`src/rtl/proc_run_ctrl_if.sv`:
```
// Command, program-load and instruction-memory write signals between the pin
// interface and the run-control sequencer.
interface proc_run_ctrl_if #(
   parameter int unsigned INST_W = 8,
   parameter int unsigned PC_W   = 4
);
   logic              cmd_valid;
   logic [1:0]        cmd_op;
   logic              cmd_ready;
   logic              load_valid;
   logic [INST_W-1:0] load_data;
   logic              load_ready;
   logic              imem_we;
   logic [PC_W-1:0]   imem_waddr;
   logic [INST_W-1:0] imem_wdata;

   modport master (
      output cmd_valid, cmd_op, load_valid, load_data,
      input  cmd_ready, load_ready, imem_we, imem_waddr, imem_wdata
   );

   modport slave (
      input  cmd_valid, cmd_op, load_valid, load_data,
      output cmd_ready, load_ready, imem_we, imem_waddr, imem_wdata
   );
endinterface

```
`src/rtl/proc_run_ctrl.sv`:
```
// Run-control and program-load sequencer for the 8-bit accumulator core:
// loads imem, gates core execution (run/step/halt/breakpoint) and clears the core.
module proc_run_ctrl #(
   parameter int unsigned IMEM_DEPTH = 16,
   parameter int unsigned INST_W     = 8,
   parameter int unsigned PC_W       = 4,
   parameter int unsigned CNT_W      = 8
) (
   input  logic             clk,
   input  logic             rst_n,
   proc_run_ctrl_if.slave   bus,
   input  logic [PC_W-1:0]  core_pc,
   input  logic             core_term,
   input  logic             bp_en,
   input  logic [PC_W-1:0]  bp_addr,
   output logic             core_en,
   output logic             core_clr,
   output logic [2:0]       state_out,
   output logic [CNT_W-1:0] cycle_cnt
);

   typedef enum logic [2:0] {
      S_IDLE   = 3'd0,
      S_LOAD   = 3'd1,
      S_CLEAR  = 3'd2,
      S_RUN    = 3'd3,
      S_STEP   = 3'd4,
      S_PAUSED = 3'd5,
      S_DONE   = 3'd6
   } state_t;

   localparam logic [1:0]      OP_LOAD  = 2'b00;
   localparam logic [1:0]      OP_RUN   = 2'b01;
   localparam logic [1:0]      OP_STEP  = 2'b10;
   localparam logic [1:0]      OP_HALT  = 2'b11;
   localparam logic [PC_W-1:0] LAST_ADR = PC_W'(IMEM_DEPTH - 1);

   state_t          state_q, state_d;
   state_t          tgt_q, tgt_d;
   logic            skip_q;
   logic            waddr_clr;
   logic [PC_W-1:0] waddr_q;
   logic            cmd_acc;
   logic            byte_acc;
   logic            bp_hit;

   assign cmd_acc   = bus.cmd_valid & bus.cmd_ready;
   assign byte_acc  = bus.load_valid & bus.load_ready;
   // resume_skip lets the first RUN cycle after a pause execute the breakpoint word
   assign bp_hit    = bp_en & (core_pc == bp_addr) & ~skip_q;
   assign state_out = state_q;

   // State register, post-clear target and breakpoint resume flag
   always_ff @(posedge clk or negedge rst_n) begin
      if (!rst_n) begin
         state_q <= S_IDLE;
         tgt_q   <= S_IDLE;
         skip_q  <= 1'b0;
      end else begin
         state_q <= state_d;
         tgt_q   <= tgt_d;
         skip_q  <= (state_q == S_PAUSED) && (state_d == S_RUN);
      end
   end

   // Next-state logic; accepted commands not listed for a state are dropped
   always_comb begin
      state_d   = state_q;
      tgt_d     = tgt_q;
      waddr_clr = 1'b0;
      case (state_q)
         S_IDLE: begin
            if (cmd_acc) begin
               case (bus.cmd_op)
                  OP_LOAD: begin
                     state_d   = S_LOAD;
                     waddr_clr = 1'b1;
                  end
                  OP_RUN: begin
                     state_d = S_CLEAR;
                     tgt_d   = S_RUN;
                  end
                  OP_STEP: state_d = S_STEP;
                  default: ;
               endcase
            end
         end
         S_LOAD: begin
            if (cmd_acc && (bus.cmd_op == OP_HALT)) begin
               state_d = S_IDLE;
            end else if (byte_acc && (waddr_q == LAST_ADR)) begin
               state_d = S_CLEAR;
               tgt_d   = S_IDLE;
            end
         end
         S_CLEAR: state_d = tgt_q;
         S_RUN: begin
            if (cmd_acc && (bus.cmd_op == OP_HALT)) begin
               state_d = S_CLEAR;
               tgt_d   = S_IDLE;
            end else if (bp_hit) begin
               state_d = S_PAUSED;
            end else if (core_term) begin
               state_d = S_DONE;
            end
         end
         S_STEP: state_d = core_term ? S_DONE : S_PAUSED;
         S_PAUSED: begin
            if (cmd_acc) begin
               case (bus.cmd_op)
                  OP_RUN:  state_d = S_RUN;
                  OP_STEP: state_d = S_STEP;
                  OP_HALT: begin
                     state_d = S_CLEAR;
                     tgt_d   = S_IDLE;
                  end
                  default: ;
               endcase
            end
         end
         S_DONE: begin
            if (cmd_acc) begin
               case (bus.cmd_op)
                  OP_RUN: begin
                     state_d = S_CLEAR;
                     tgt_d   = S_RUN;
                  end
                  OP_LOAD: begin
                     state_d   = S_LOAD;
                     waddr_clr = 1'b1;
                  end
                  OP_HALT: state_d = S_IDLE;
                  default: ;
               endcase
            end
         end
         default: state_d = S_IDLE;
      endcase
   end

   // State-decoded handshake and core control
   always_comb begin
      core_en        = 1'b0;
      core_clr       = 1'b0;
      bus.cmd_ready  = 1'b1;
      bus.load_ready = 1'b0;
      case (state_q)
         S_LOAD:  bus.load_ready = 1'b1;
         S_CLEAR: begin
            core_clr      = 1'b1;
            bus.cmd_ready = 1'b0;
         end
         S_RUN:   core_en = ~bp_hit;
         S_STEP:  core_en = 1'b1;
         default: ;
      endcase
   end

   // Imem write pipeline and saturating execution counter
   always_ff @(posedge clk or negedge rst_n) begin
      if (!rst_n) begin
         waddr_q        <= '0;
         bus.imem_we    <= 1'b0;
         bus.imem_waddr <= '0;
         bus.imem_wdata <= '0;
         cycle_cnt      <= '0;
      end else begin
         bus.imem_we <= byte_acc;
         if (byte_acc) begin
            bus.imem_waddr <= waddr_q;
            bus.imem_wdata <= INST_W'(bus.load_data);
         end
         if (waddr_clr) begin
            waddr_q <= '0;
         end else if (byte_acc) begin
            waddr_q <= waddr_q + PC_W'(1);
         end
         if (state_q == S_CLEAR) begin
            cycle_cnt <= '0;
         end else if (core_en && (cycle_cnt != {CNT_W{1'b1}})) begin
            cycle_cnt <= cycle_cnt + CNT_W'(1);
         end
      end
   end

endmodule

```
`src/flat_wrapper.sv`:
```
// flat-port wrapper written by rule: the top's interface ports become plain ports
module proc_run_ctrl_flat 
#(
   parameter int unsigned IMEM_DEPTH = 16,
   parameter int unsigned INST_W     = 8,
   parameter int unsigned PC_W       = 4,
   parameter int unsigned CNT_W      = 8
)
  (clk, rst_n, core_pc, core_term, bp_en, bp_addr, core_en, core_clr, state_out, cycle_cnt, bus_cmd_valid, bus_cmd_op, bus_load_valid, bus_load_data, bus_cmd_ready, bus_load_ready, bus_imem_we, bus_imem_waddr, bus_imem_wdata);
  proc_run_ctrl_if #(.INST_W(INST_W), .PC_W(PC_W)) bus_i ();
  input  logic clk;
  input  logic rst_n;
  input  logic [PC_W-1:0] core_pc;
  input  logic core_term;
  input  logic bp_en;
  input  logic [PC_W-1:0] bp_addr;
  output logic core_en;
  output logic core_clr;
  output logic [2:0] state_out;
  output logic [CNT_W-1:0] cycle_cnt;
  input wire logic [$bits(bus_i.cmd_valid)-1:0] bus_cmd_valid;
  input wire logic [$bits(bus_i.cmd_op)-1:0] bus_cmd_op;
  input wire logic [$bits(bus_i.load_valid)-1:0] bus_load_valid;
  input wire logic [$bits(bus_i.load_data)-1:0] bus_load_data;
  output wire logic [$bits(bus_i.cmd_ready)-1:0] bus_cmd_ready;
  output wire logic [$bits(bus_i.load_ready)-1:0] bus_load_ready;
  output wire logic [$bits(bus_i.imem_we)-1:0] bus_imem_we;
  output wire logic [$bits(bus_i.imem_waddr)-1:0] bus_imem_waddr;
  output wire logic [$bits(bus_i.imem_wdata)-1:0] bus_imem_wdata;
  assign bus_i.cmd_valid = bus_cmd_valid;
  assign bus_i.cmd_op = bus_cmd_op;
  assign bus_i.load_valid = bus_load_valid;
  assign bus_i.load_data = bus_load_data;
  assign bus_cmd_ready = bus_i.cmd_ready;
  assign bus_load_ready = bus_i.load_ready;
  assign bus_imem_we = bus_i.imem_we;
  assign bus_imem_waddr = bus_i.imem_waddr;
  assign bus_imem_wdata = bus_i.imem_wdata;
  proc_run_ctrl #(.IMEM_DEPTH(IMEM_DEPTH), .INST_W(INST_W), .PC_W(PC_W), .CNT_W(CNT_W)) u_core (.clk(clk), .rst_n(rst_n), .bus(bus_i), .core_pc(core_pc), .core_term(core_term), .bp_en(bp_en), .bp_addr(bp_addr), .core_en(core_en), .core_clr(core_clr), .state_out(state_out), .cycle_cnt(cycle_cnt));
endmodule
```
`config.mk`:
```
export PLATFORM = ihp-sg13g2
export DESIGN_NAME = proc_run_ctrl_flat
export DESIGN_NICKNAME = d
export VERILOG_FILES = /design/src/rtl/proc_run_ctrl_if.sv /design/src/rtl/proc_run_ctrl.sv /design/src/flat_wrapper.sv
export SDC_FILE = /design/constraint.sdc
export NUM_CORES = 1
export LEC_CHECK = 0
export BUFFER_PORTS_ARGS = -buffer_cell sg13g2_buf_2
export CORE_UTILIZATION = 45
export DETAILED_ROUTE_END_ITERATION = 12
export PLACE_DENSITY_LB_ADDON = 0.3
export SYNTH_ARGS = -nofsm -noshare
export SYNTH_HDL_FRONTEND = slang
export SYNTH_SLANG_ARGS = --single-unit
```
`constraint.sdc`:
```
create_clock -name clk -period 1.3 [get_ports clk]
set_input_delay 0.26 -clock clk [delete_from_list [all_inputs] [get_ports clk]]
set_output_delay 0.26 -clock clk [all_outputs]
set_load 0.005 [all_outputs]
```
==> run_results.csv, run 1 <==
group,metric,value,unit
run_status,outcome,"finished, final reports clean",
timing,tightest_slew,0.1976,ns
logic_synthesis,post_synth_instance_area,3001,um^2
clock_tree,clk-insertion-delay-late,0.21,ns
route,route.detailed.wl_per_inst,22.34,um
logic_synthesis,count_of_unique_library_cells_instantiated_by_yosys,30,
timing,total_negative_setup_slacks,0,ns
final_layout,post-route-cell-area,3750,um^2
final_layout,final_layout_size_suffix_gt1_frac,0.2500,
critical_path,worst_r2r_endpoint,"u_core.cycle_cnt[1]",
place,portBuffers,51,
timing,slew_viol_final,0,
critical_path,required,1.04,ns
critical_path,critical_path.reg2reg.startpoint,"u_core.cycle_cnt[2]",
timing,final.setup_skew,0.001962,ns
global_route,globalRoute.totalOverflow,0,
global_route,top_usage_layer,"Metal2",
power_and_ir_drop,p_leak,189.6,nW
critical_path,slack_of_the_worst_reg_to_reg_path,0.15,ns
worst_hold_path,min-delay-path-class,"in2reg",
die,die_h,116.7,um
logic_synthesis,seq_area_frac_synth,0.4897,
worst_hold_path,worst_hold_path.endpoint,"u_core.bus.imem_wdata[0]",
power_and_ir_drop,power.total,3.496,mW
final_layout,diodes,0,
final_layout,fin_util,0.5824,
critical_path,cells_traversed_along_the_worst_timing_path,"nand2b_1, nand2b_1, a22oi_1, buf_2",
global_route,antenna_violations_before_repair,0,
final_layout,final_cell_count_no_fill,260,
place,postPlaceCellArea,3591,um^2
clock_tree,tritoncts_clock_tree,"built",
final_layout,finish.net_count,284,
die,core_area,6439,um^2
critical_path,setup.worst_path.class,"reg2out",
critical_path,worst_setup_path_start_kind,"register",
route,post_drt_via_cell_ratio,5.865,
logic_synthesis,yosys_register_bits,30,
final_layout,flow.area_growth_from_synthesis,24.97,%
place,placed_cells,248,
clock_tree,ctsLongestPathBuffers,2,
logic_synthesis,synth_cells,179,
route,drt-total-wl,5808,um
clock_tree,library_cell_used_as_clock_root_buffer,"sg13g2_buf_4",
critical_path,crit_buf_inv,1,
run,max_cap_violations,0,
timing,final_hold_viol_count,0,
route,drt_antenna_net_count,0,
clock_tree,path_clk_slew,0.04,ns
logic_synthesis,top_area_cells_in_the_synthesized_netlist,"sg13g2_dfrbpq_1, sg13g2_mux2_1, sg13g2_nor3_1",
timing,max_clock_freq,842.3,MHz
critical_path,cp-end-kind,"primary output",
logic_synthesis,yosys_warnings,1,
logic_synthesis,synthDominantAreaCellType,"sg13g2_dfrbpq_1",
global_route,first_global_vias,1634,
global_route,largest_net_degree_at_the_start_of_global_routing,9,
route,final_routed_drc_violation_total,0,
clock_tree,clock_sinks,30,
power_and_ir_drop,irDropWorstVdd,4.085,mV
timing,hold_slack,0.2380,ns
place,place.gp.congestion,0.5207,
timing,total_of_endpoints_with_negative_setup_slack_in_the_final_report,0,
logic_synthesis,synth_top_area_share,0.4897,
critical_path,cp_data_arrival_time,0.93,ns
global_route,total_global_routing_track_utilization,0.06196,
global_route,grt_use_metal2,0.1491,
route,drt_pre_antenna_iters,4,
critical_path,worstPathMaxFanout,7,
logic_synthesis,synth_nets,203,
worst_hold_path,hold-path-cell-count,2,
place,place_hpwl,4734,um
critical_path,worst_path_dominant_cell_family,"flip-flops",
timing,fanout_violations,0,
critical_path,worst_path_most_repeated_cell,"sg13g2_nand2b_1",
timing,setup_slack,0.1128,ns
clock_tree,tritoncts.num_buffers,9,
worst_hold_path,min-delay-start,"bus_load_data[0]",
global_route,grt_use_metal3,0.1044,
route,drt_iter0_markers,73,
clock_tree,cts-htree-levels,3,
timing,rsz0062_at_grt,"no",
critical_path,critPathMaxStageDelay,0.25,ns
critical_path,crit_slowest_cell,"sg13g2_dfrbpq_1",
die,placement_rows,21,
timing,final.min_clock_period,1.187,ns
global_route,global_route_wire_length_before_repair,9518,um
die,tapCellCount,0,
global_route,grt.metal4_usage,0,
die,die_area,13610,um^2
critical_path,r2r_cells,5,
critical_path,cp_num_cells,4,
clock_tree,post_cts_hold_buffer_count,0,
logic_synthesis,syn_area_per_cell,16.77,um^2
final_layout,final.fill_count,349,
die,die_w,116.7,um
route,detailroute.via_count,1525,
timing,slew_headroom,0.9212,
timing,min_period_over_period,0.9133,
die,io_pins,52,
die,initial_utilization,0.4660,
place,preCtsSetupSlack,0.1046,ns
power_and_ir_drop,power_density,932.2,nW/um^2
[power by group]
group / switching [mW] / internal [mW] / total (mW)
Sequential: 0.165 / 1.74 / 1.91
Combinational: 0.521 / 0.603 / 1.12
Clock: 0.208 / 0.257 / 0.465
Total: 0.894 / 2.60 / 3.50
[layout by cell type, fill, tap and decap left out]
master           synthesis  final
sg13g2_a21o_1            1      1
sg13g2_a21oi_1           8      8
sg13g2_a221oi_1          2      2
sg13g2_a22oi_1           3      3
sg13g2_and2_1            3      3
sg13g2_and3_1            4      4
sg13g2_and4_1            4      4
sg13g2_buf_1             4     24
sg13g2_buf_2             2     51
sg13g2_buf_4             0     10
sg13g2_dfrbpq_1         30     30
sg13g2_inv_1            10     12
sg13g2_mux2_1           12     12
sg13g2_mux2_2            1      1
sg13g2_nand2_1           7      7
sg13g2_nand2b_1         11     11
sg13g2_nand3_1           9      9
sg13g2_nand3b_1          1      1
sg13g2_nand4_1           5      5
sg13g2_nor2_1           14     13
sg13g2_nor2_2            1      2
sg13g2_nor2b_1           5      5
sg13g2_nor3_1           14     14
sg13g2_nor4_1            1      1
sg13g2_o21ai_1          13     13
sg13g2_or2_1             1      1
sg13g2_or3_1             1      1
sg13g2_or3_2             1      1
sg13g2_or4_1             1      1
sg13g2_xnor2_1           5      5
sg13g2_xor2_1            5      5
[area by class of cell]
| type | count | area [um^2] | area share |
|---|---|---|---|
| clock buffer | 9 | 130.6 | 0.03483 |
| clock inverter | 2 | 10.89 | 0.002903 |
| inverter | 10 | 54.43 | 0.01451 |
| multi-input combinational | 133 | 1433 | 0.3822 |
| sequential | 30 | 1470 | 0.3919 |
| timing repair buffer | 76 | 651.4 | 0.1737 |
[worst reg2reg max path: cells and delay by family (launching register included)]
family             cells  stage delay, ns
AOI/OAI and AO/OA      2            0.35
DFF                    1            0.24
and+or+nand+nor        3            0.45
[logic make-up (layout without fill, tap and decap cells)]
group | count (synthesis) | in the layout | share of synthesized area
compound gates | 27 | 27 | 0.08824
xor+xnor | 10 | 10 | 0.04837
buf+inv | 16 | 97 | 0.03386
flops | 30 | 30 | 0.4897
mux | 13 | 13 | 0.07920
simple gates | 83 | 83 | 0.2606
[flip-flops by register name (all words and copies together), names as in the netlist]
name	flops
u_core.waddr_q	4
u_core.state_out	3
u_core.bus.imem_we	1
u_core.bus.imem_wdata	8
u_core.tgt_q	1
u_core.bus.imem_waddr	4
u_core.cycle_cnt	8
u_core.skip_q	1
[how the worst max path moves through the flow]
| stage | startpoint | end | slack (ns) |
|---|---|---|---|
| global placement | core_pc[1] | u_core.cycle_cnt[1] | 0.12 |
| floorplan | u_core.cycle_cnt[4] | u_core.cycle_cnt[0] | 0.19 |
| CTS | u_core.state_out[2] | core_en | 0.009 |
| detailed placement | core_pc[1] | u_core.cycle_cnt[1] | 0.10 |
| finish | u_core.state_out[2] | core_en | 0.11 |
| global route | u_core.state_out[2] | core_en | 0.01 |
[what timing repair did]
item                                    in CTS  in global routing
setup buffers                                0                  1
pin swaps                                    0                  1
resized for setup                            1                  2
endpoints found under the setup margin       1                  3
[synthesized netlist by cell type (all sizes together)]
cell    count
a21o        1
a21oi       8
a221oi      2
a22oi       3
and2        3
and3        4
and4        4
buf         6
dfrbpq     30
inv        10
mux2       13
nand2       7
nand2b     11
nand3       9
nand3b      1
nand4       5
nor2       15
nor2b       5
nor3       14
nor4        1
o21ai      13
or2         1
or3         2
or4         1
xnor2       5
xor2        5
[routing by layer]
| metal | part of all wire | wire length (um) |
|---|---|---|
| Metal5 | 0.0026 | 15 |
| Metal4 | 0.020 | 117 |
| Metal3 | 0.47 | 2702 |
| Metal2 | 0.51 | 2972 |
Note: power is estimated with default switching activity, not from simulation.
==> run 2, diff against run 1 <==
BUFFER_PORTS_ARGS = -buffer_cell sg13g2_buf_1   (was -buffer_cell sg13g2_buf_2)
CORE_UTILIZATION = 53   (was 45)
==> run_results.csv, run 2 (synthesis gave the netlist of run 1 again) <==
group,metric,value,unit
global_route,top_usage_layer,"Metal2",
power_and_ir_drop,power_density,938.8,nW/um^2
place,portBuffers,51,
worst_hold_path,worst_hold_path.endpoint,"u_core.bus.imem_wdata[5]",
critical_path,crit_buf_inv,1,
route,amount_of_wire_on_metal3_after_detailed_routing,2409,um
run_status,outcome,"finished, final reports clean",
critical_path,setup.worst_path.class,"reg2out",
global_route,antenna_violations_before_repair,0,
critical_path,cells_traversed_along_the_worst_timing_path,"nand2b_1, nand2b_1, a22oi_1, buf_1",
critical_path,critical_path.reg2reg.startpoint,"u_core.cycle_cnt[0]",
critical_path,required,1.04,ns
final_layout,finish.net_count,279,
route,drt_antenna_net_count,0,
timing,tightest_slew,0.2267,ns
final_layout,top_regs,"u_core.bus.imem_wdata: 8 flops, u_core.cycle_cnt: 8 flops",
die,die_h,110.3,um
route,route.detailed.wl_per_inst,22.09,um
critical_path,worst_path_dominant_cell_family,"simple AND/OR/NAND/NOR gates",
route,final_routed_drc_violation_total,0,
route,detailroute.via_count,1492,
route,post_drt_via_cell_ratio,5.851,
power_and_ir_drop,total_switching_power,882.4,uW
run,max_cap_violations,0,
critical_path,r2r_cells,5,
die,die_area,12160,um^2
worst_hold_path,min-delay-path-class,"in2reg",
critical_path,cp-end-kind,"primary output",
critical_path,slack_of_the_worst_reg_to_reg_path,0.15,ns
clock_tree,path_clk_slew,0.04,ns
timing,max_clock_freq,844.9,MHz
timing,final.setup_skew,0.003294,ns
final_layout,flow.area_growth_from_synthesis,20.74,%
worst_hold_path,hold-path-cell-count,2,
power_and_ir_drop,fraction_of_power_consumed_by_the_clock_network,0.138,
critical_path,worstPathMaxFanout,5,
global_route,grt_use_metal2,0.1817,
route,drt_pre_antenna_iters,4,
global_route,total_global_routing_track_utilization,0.06677,
critical_path,cp_data_arrival_time,0.92,ns
power_and_ir_drop,power.switching_fraction,0.2594,
route,metal2_length,3157,um
timing,slew_viol_final,0,
clock_tree,tritoncts_clock_tree,"built",
final_layout,final_layout_size_suffix_gt1_frac,0.07059,
place,place_hpwl,4561,um
timing,fanout_violations,0,
critical_path,worst_path_most_repeated_cell,"sg13g2_nand2b_1",
critical_path,crit_slowest_cell,"sg13g2_dfrbpq_1",
die,die_w,110.3,um
clock_tree,post_cts_hold_buffer_count,0,
final_layout,layout.cells.most_common,"sg13g2_buf_1",
global_route,globalRoute.totalOverflow,0,
place,postPlaceCellArea,3466,um^2
timing,min_period_over_period,0.9105,
final_layout,diodes,0,
place,place.gp.congestion,0.4980,
power_and_ir_drop,irDropWorstVdd,7.387,mV
timing,final_hold_viol_count,0,
clock_tree,cts-htree-levels,3,
timing,slew_headroom,0.9096,
die,tapCellCount,0,
timing,total_of_endpoints_with_negative_setup_slack_in_the_final_report,0,
global_route,largest_net_degree_at_the_start_of_global_routing,9,
clock_tree,tritoncts.num_buffers,9,
timing,rsz0062_at_grt,"no",
global_route,grt.metal4_usage,0,
route,metal4WireLength,66,um
route,drt-total-wl,5632,um
final_layout,layout.cells.most_common_list,"sg13g2_buf_1, sg13g2_dfrbpq_1, sg13g2_nor3_1",
critical_path,critPathMaxStageDelay,0.21,ns
power_and_ir_drop,combinationalPowerShare,0.303,
route,drt_iter0_markers,56,
timing,final.min_clock_period,1.184,ns
timing,total_negative_setup_slacks,0,ns
power_and_ir_drop,seq_power_share,0.559,
die,placement_rows,19,
clock_tree,library_cell_used_as_clock_root_buffer,"sg13g2_buf_4",
global_route,global_route_wire_length_before_repair,9000,um
power_and_ir_drop,p_leak,127.6,nW
global_route,grt_use_metal3,0.09664,
clock_tree,clk-insertion-delay-late,0.22,ns
critical_path,worst_r2r_endpoint,"u_core.cycle_cnt[0]",
clock_tree,ctsLongestPathBuffers,2,
worst_hold_path,min-delay-start,"bus_load_data[5]",
die,io_pins,52,
power_and_ir_drop,internal_power,2.519,mW
final_layout,final.fill_count,265,
final_layout,post-route-cell-area,3623,um^2
global_route,first_global_vias,1467,
die,initial_utilization,0.5580,
critical_path,worst_setup_path_start_kind,"register",
die,core_area,5378,um^2
clock_tree,clock_sinks,30,
[run 2: cell count changes in the layout (fill, tap and decap cells not counted)]
cell             delta
sg13g2_buf_2       -48
sg13g2_buf_1       +44
sg13g2_dfrbpq_2     +1
sg13g2_buf_4        -1
sg13g2_dfrbpq_1     -1
sg13g2_inv_2        +1
sg13g2_inv_1        -1
[run 2: worst max path at each step]
stage / from / endpoint / cells past startpoint
4_1_cts: u_core.state_out[1] / core_en / 4
5_1_grt: u_core.state_out[0] / core_en / 4
6_report: u_core.state_out[0] / core_en / 4
3_3_place_gp: core_pc[3] / u_core.cycle_cnt[0] / 6
2_1_floorplan: u_core.cycle_cnt[4] / u_core.cycle_cnt[0] / 5
3_5_place_dp: core_pc[0] / u_core.cycle_cnt[0] / 6
[run 2: power by group through the flow]
| stage | Clock, mW | Combinational, mW | Sequential [mW] |
|---|---|---|---|
| finish | 0.469 | 1.03 | 1.90 |
| floorplan | 0 | 0.635 | 1.90 |
| global placement | 0 | 1.02 | 1.90 |
| detailed placement | 0 | 1.03 | 1.91 |
| global route | 0.522 | 1.15 | 1.94 |
| CTS | 0.479 | 1.04 | 1.90 |
[run 2: timing repair]
action,4_1_cts,5_1_grt
resized for setup,1,3
setup buffers,1,0
endpoints found under the setup margin,1,2
pin swaps,1,0
[run 2: final cells by class]
class                   count  area (um^2)  share of cell area
flip-flops and latches     30         1471              0.4061
multi-input cells         133         1433              0.3956
repair buffers             71        520.7              0.1437
clock buffers               9        130.6             0.03605
inverters                  10        56.25             0.01552
clock inverters             2        10.89            0.003005
[run 2: through the flow]
stage / hold WS (ns) / setup slack (ns) / total power [mW] / util / cells
floorplan: 0.2856 / 0.1913 / 2.540 / - / 179
global placement: 0.2887 / 0.1253 / 2.926 / 0.6444 / 243
detailed placement: 0.2891 / 0.1380 / 2.939 / 0.6444 / 243
CTS: 0.2244 / 0.01294 / 3.420 / 0.6724 / 255
global route: 0.2160 / 0.01541 / 3.607 / 0.6738 / 255
finish: 0.2325 / 0.1164 / 3.402 / 0.6738 / 255
[run 2: metal layers]
| metal | up-vias | share of wire |
|---|---|---|
| Metal3 | 16 | 0.43 |
| Metal4 | 0 | 0.012 |
| Metal2 | 669 | 0.56 |
| Metal1 | 807 | - |
| Metal5 | - | 0 |
==> run 3, diff against run 2 <==
--- a/config.mk
+++ b/config.mk
@@ -9,5 +9,5 @@
 export CORE_UTILIZATION = 53
 export DETAILED_ROUTE_END_ITERATION = 12
-export PLACE_DENSITY_LB_ADDON = 0.3
+export PLACE_DENSITY = 0.92
 export SYNTH_ARGS = -nofsm -noshare
 export SYNTH_HDL_FRONTEND = slang
==> constraint.sdc (replaced) <==
create_clock -name clk -period 1.3 [get_ports clk]
set_input_delay 0.26 -clock clk [delete_from_list [all_inputs] [get_ports clk]]
set_output_delay 0.26 -clock clk [all_outputs]
set_load 0.05 [all_outputs]
==> run_results.csv, run 3 (synthesis gave the netlist of run 1 again) <==
group,metric,value,unit
timing,fanout_violations,0,
critical_path,cp-end-kind,"primary output",
timing,max_clock_freq,828.8,MHz
final_layout,regArea,1475,um^2
route,post_drt_via_cell_ratio,5.903,
route,route.detailed.wl_per_inst,22.37,um
critical_path,cells_traversed_along_the_worst_timing_path,"buf_2, and4_1, a22oi_1, buf_8",
critical_path,critPathMaxStageDelay,0.23,ns
power_and_ir_drop,p_leak,124.6,nW
critical_path,required,1.04,ns
timing,min_period_over_period,0.9281,
die,die_h,110.3,um
die,initial_utilization,0.5580,
route,drt_iter0_markers,107,
worst_hold_path,min-delay-path-class,"in2reg",
place,portBuffers,51,
clock_tree,path_clk_slew,0.04,ns
global_route,antenna_violations_before_repair,0,
timing,final.min_clock_period,1.207,ns
global_route,globalRoute.totalOverflow,0,
place,place_hpwl,4671,um
die,placement_rows,19,
final_layout,layout.cells.most_common,"sg13g2_buf_1",
timing,total_of_endpoints_with_negative_setup_slack_in_the_final_report,0,
timing,slew_headroom,0.9049,
final_layout,multiInputGateArea,1439,um^2
critical_path,worstPathMaxFanout,7,
die,core_area,5378,um^2
critical_path,crit_slowest_cell,"sg13g2_dfrbpq_2",
clock_tree,clock_sinks,30,
global_route,total_global_routing_track_utilization,0.06931,
die,tapCellCount,0,
critical_path,cp_data_arrival_time,0.95,ns
global_route,largest_net_degree_at_the_start_of_global_routing,9,
route,amount_of_wire_on_metal3_after_detailed_routing,2361,um
timing,final_hold_viol_count,0,
die,die_w,110.3,um
final_layout,finish.net_count,278,
place,place.gp.congestion,0.5046,
timing,slew_viol_final,0,
die,io_pins,52,
final_layout,final.fill_count,265,
place,postPlaceCellArea,3489,um^2
route,final_routed_drc_violation_total,0,
power_and_ir_drop,irDropWorstVdd,12.84,mV
route,drt_pre_antenna_iters,5,
route,metal2_length,3280,um
global_route,global_route_wire_length_before_repair,9446,um
timing,rsz0062_at_grt,"no",
route,drt_antenna_net_count,0,
global_route,first_global_vias,1526,
route,detailroute.via_count,1529,
power_and_ir_drop,power_density,1102,nW/um^2
timing,tightest_slew,0.2385,ns
final_layout,diodes,0,
run,max_cap_violations,0,
clock_tree,tritoncts_clock_tree,"built",
critical_path,setup.worst_path.class,"reg2out",
final_layout,final_layout_size_suffix_gt1_frac,0.09653,
clock_tree,cts-htree-levels,3,
route,drt-total-wl,5793,um
final_layout,fin_util,0.6883,
critical_path,worst_setup_path_start_kind,"register",
timing,final.setup_skew,0.003568,ns
final_layout,post-route-cell-area,3701,um^2
final_layout,top_regs,"u_core.bus.imem_wdata: 8 flops, u_core.cycle_cnt: 8 flops",
clock_tree,clk-insertion-delay-late,0.22,ns
final_layout,flow.area_growth_from_synthesis,23.34,%
run_status,outcome,"finished, final reports clean",
clock_tree,library_cell_used_as_clock_root_buffer,"sg13g2_buf_4",
die,die_area,12160,um^2
clock_tree,ctsLongestPathBuffers,2,
clock_tree,tritoncts.num_buffers,9,
route,metal4WireLength,151,um
final_layout,layout.cells.most_common_list,"sg13g2_buf_1, sg13g2_dfrbpq_1, sg13g2_nor3_1",
[run 3: changes by cell type in the layout (fill, tap and decap cells not counted), sizes merged]
cell	delta
buf	+4
[run 3: worst paths after layout]
kind	slack [ns]	end	cells after the start	from
max in group asynchronous	0.67	u_core.cycle_cnt[7]	2	rst_n
max reg2reg	0.17	u_core.cycle_cnt[0]	5	u_core.cycle_cnt[2]
max	0.09	core_en	4	u_core.state_out[1]
min	0.23	u_core.bus.imem_wdata[7]	2	bus_load_data[7]
min reg2reg	0.32	u_core.bus.imem_waddr[0]	2	u_core.bus.imem_waddr[0]
min in group asynchronous	0.33	u_core.bus.imem_we	1	rst_n
[run 3: final cells by class]
type	instances	share of cell area
clock buffer	14	0.04510
clock inverter	2	0.002941
inverter	10	0.01667
multi-input combinational	133	0.3887
sequential	30	0.3985
timing repair buffer	70	0.1480
[run 3: repair_timing]
item                                    CTS  global route
hold buffers                              0             0
resized for setup                         1             6
gates cloned                              0             0
endpoints found under the setup margin    1             2
pin swaps                                 1             1
setup buffers                             1             1
hold endpoints to repair                  0             0
[run 3: where the power goes]
part	total [mW]	switching (mW)	internal (mW)
Combinational	1.62	1.05	0.568
Clock	0.528	0.227	0.300
Sequential	1.93	0.183	1.75
Total	4.08	1.46	2.62
[run 3: layer usage]
metal	up-vias	GRT usage	share of wire
Metal1	809	-	-
Metal2	684	0.1964	0.57
Metal3	36	0.09458	0.41
Metal4	0	0	0.026
Metal5	-	0	0
[run 3: per-stage QoR]
stage	total power [mW]	setup TNS, ns	std cells	worst slack (ns)	hold slack, ns
CTS	4.086	0	258	0.008943	0.2262
finish	4.079	0	259	0.09347	0.2322
global placement	3.497	0	241	0.1404	0.2894
floorplan	3.090	-0.002023	179	-0.002023	0.2902
detailed placement	3.548	0	241	0.1263	0.2967
global route	4.310	0	259	0.004728	0.2139
[run 3: critical path, delay by kind of cell (launching register included)]
family	cells	cell delay, ns
buffers and inverters	2	0.23
flip-flops	1	0.23
AO/OA/AOI/OAI	1	0.12
AND/OR/NAND/NOR	1	0.15
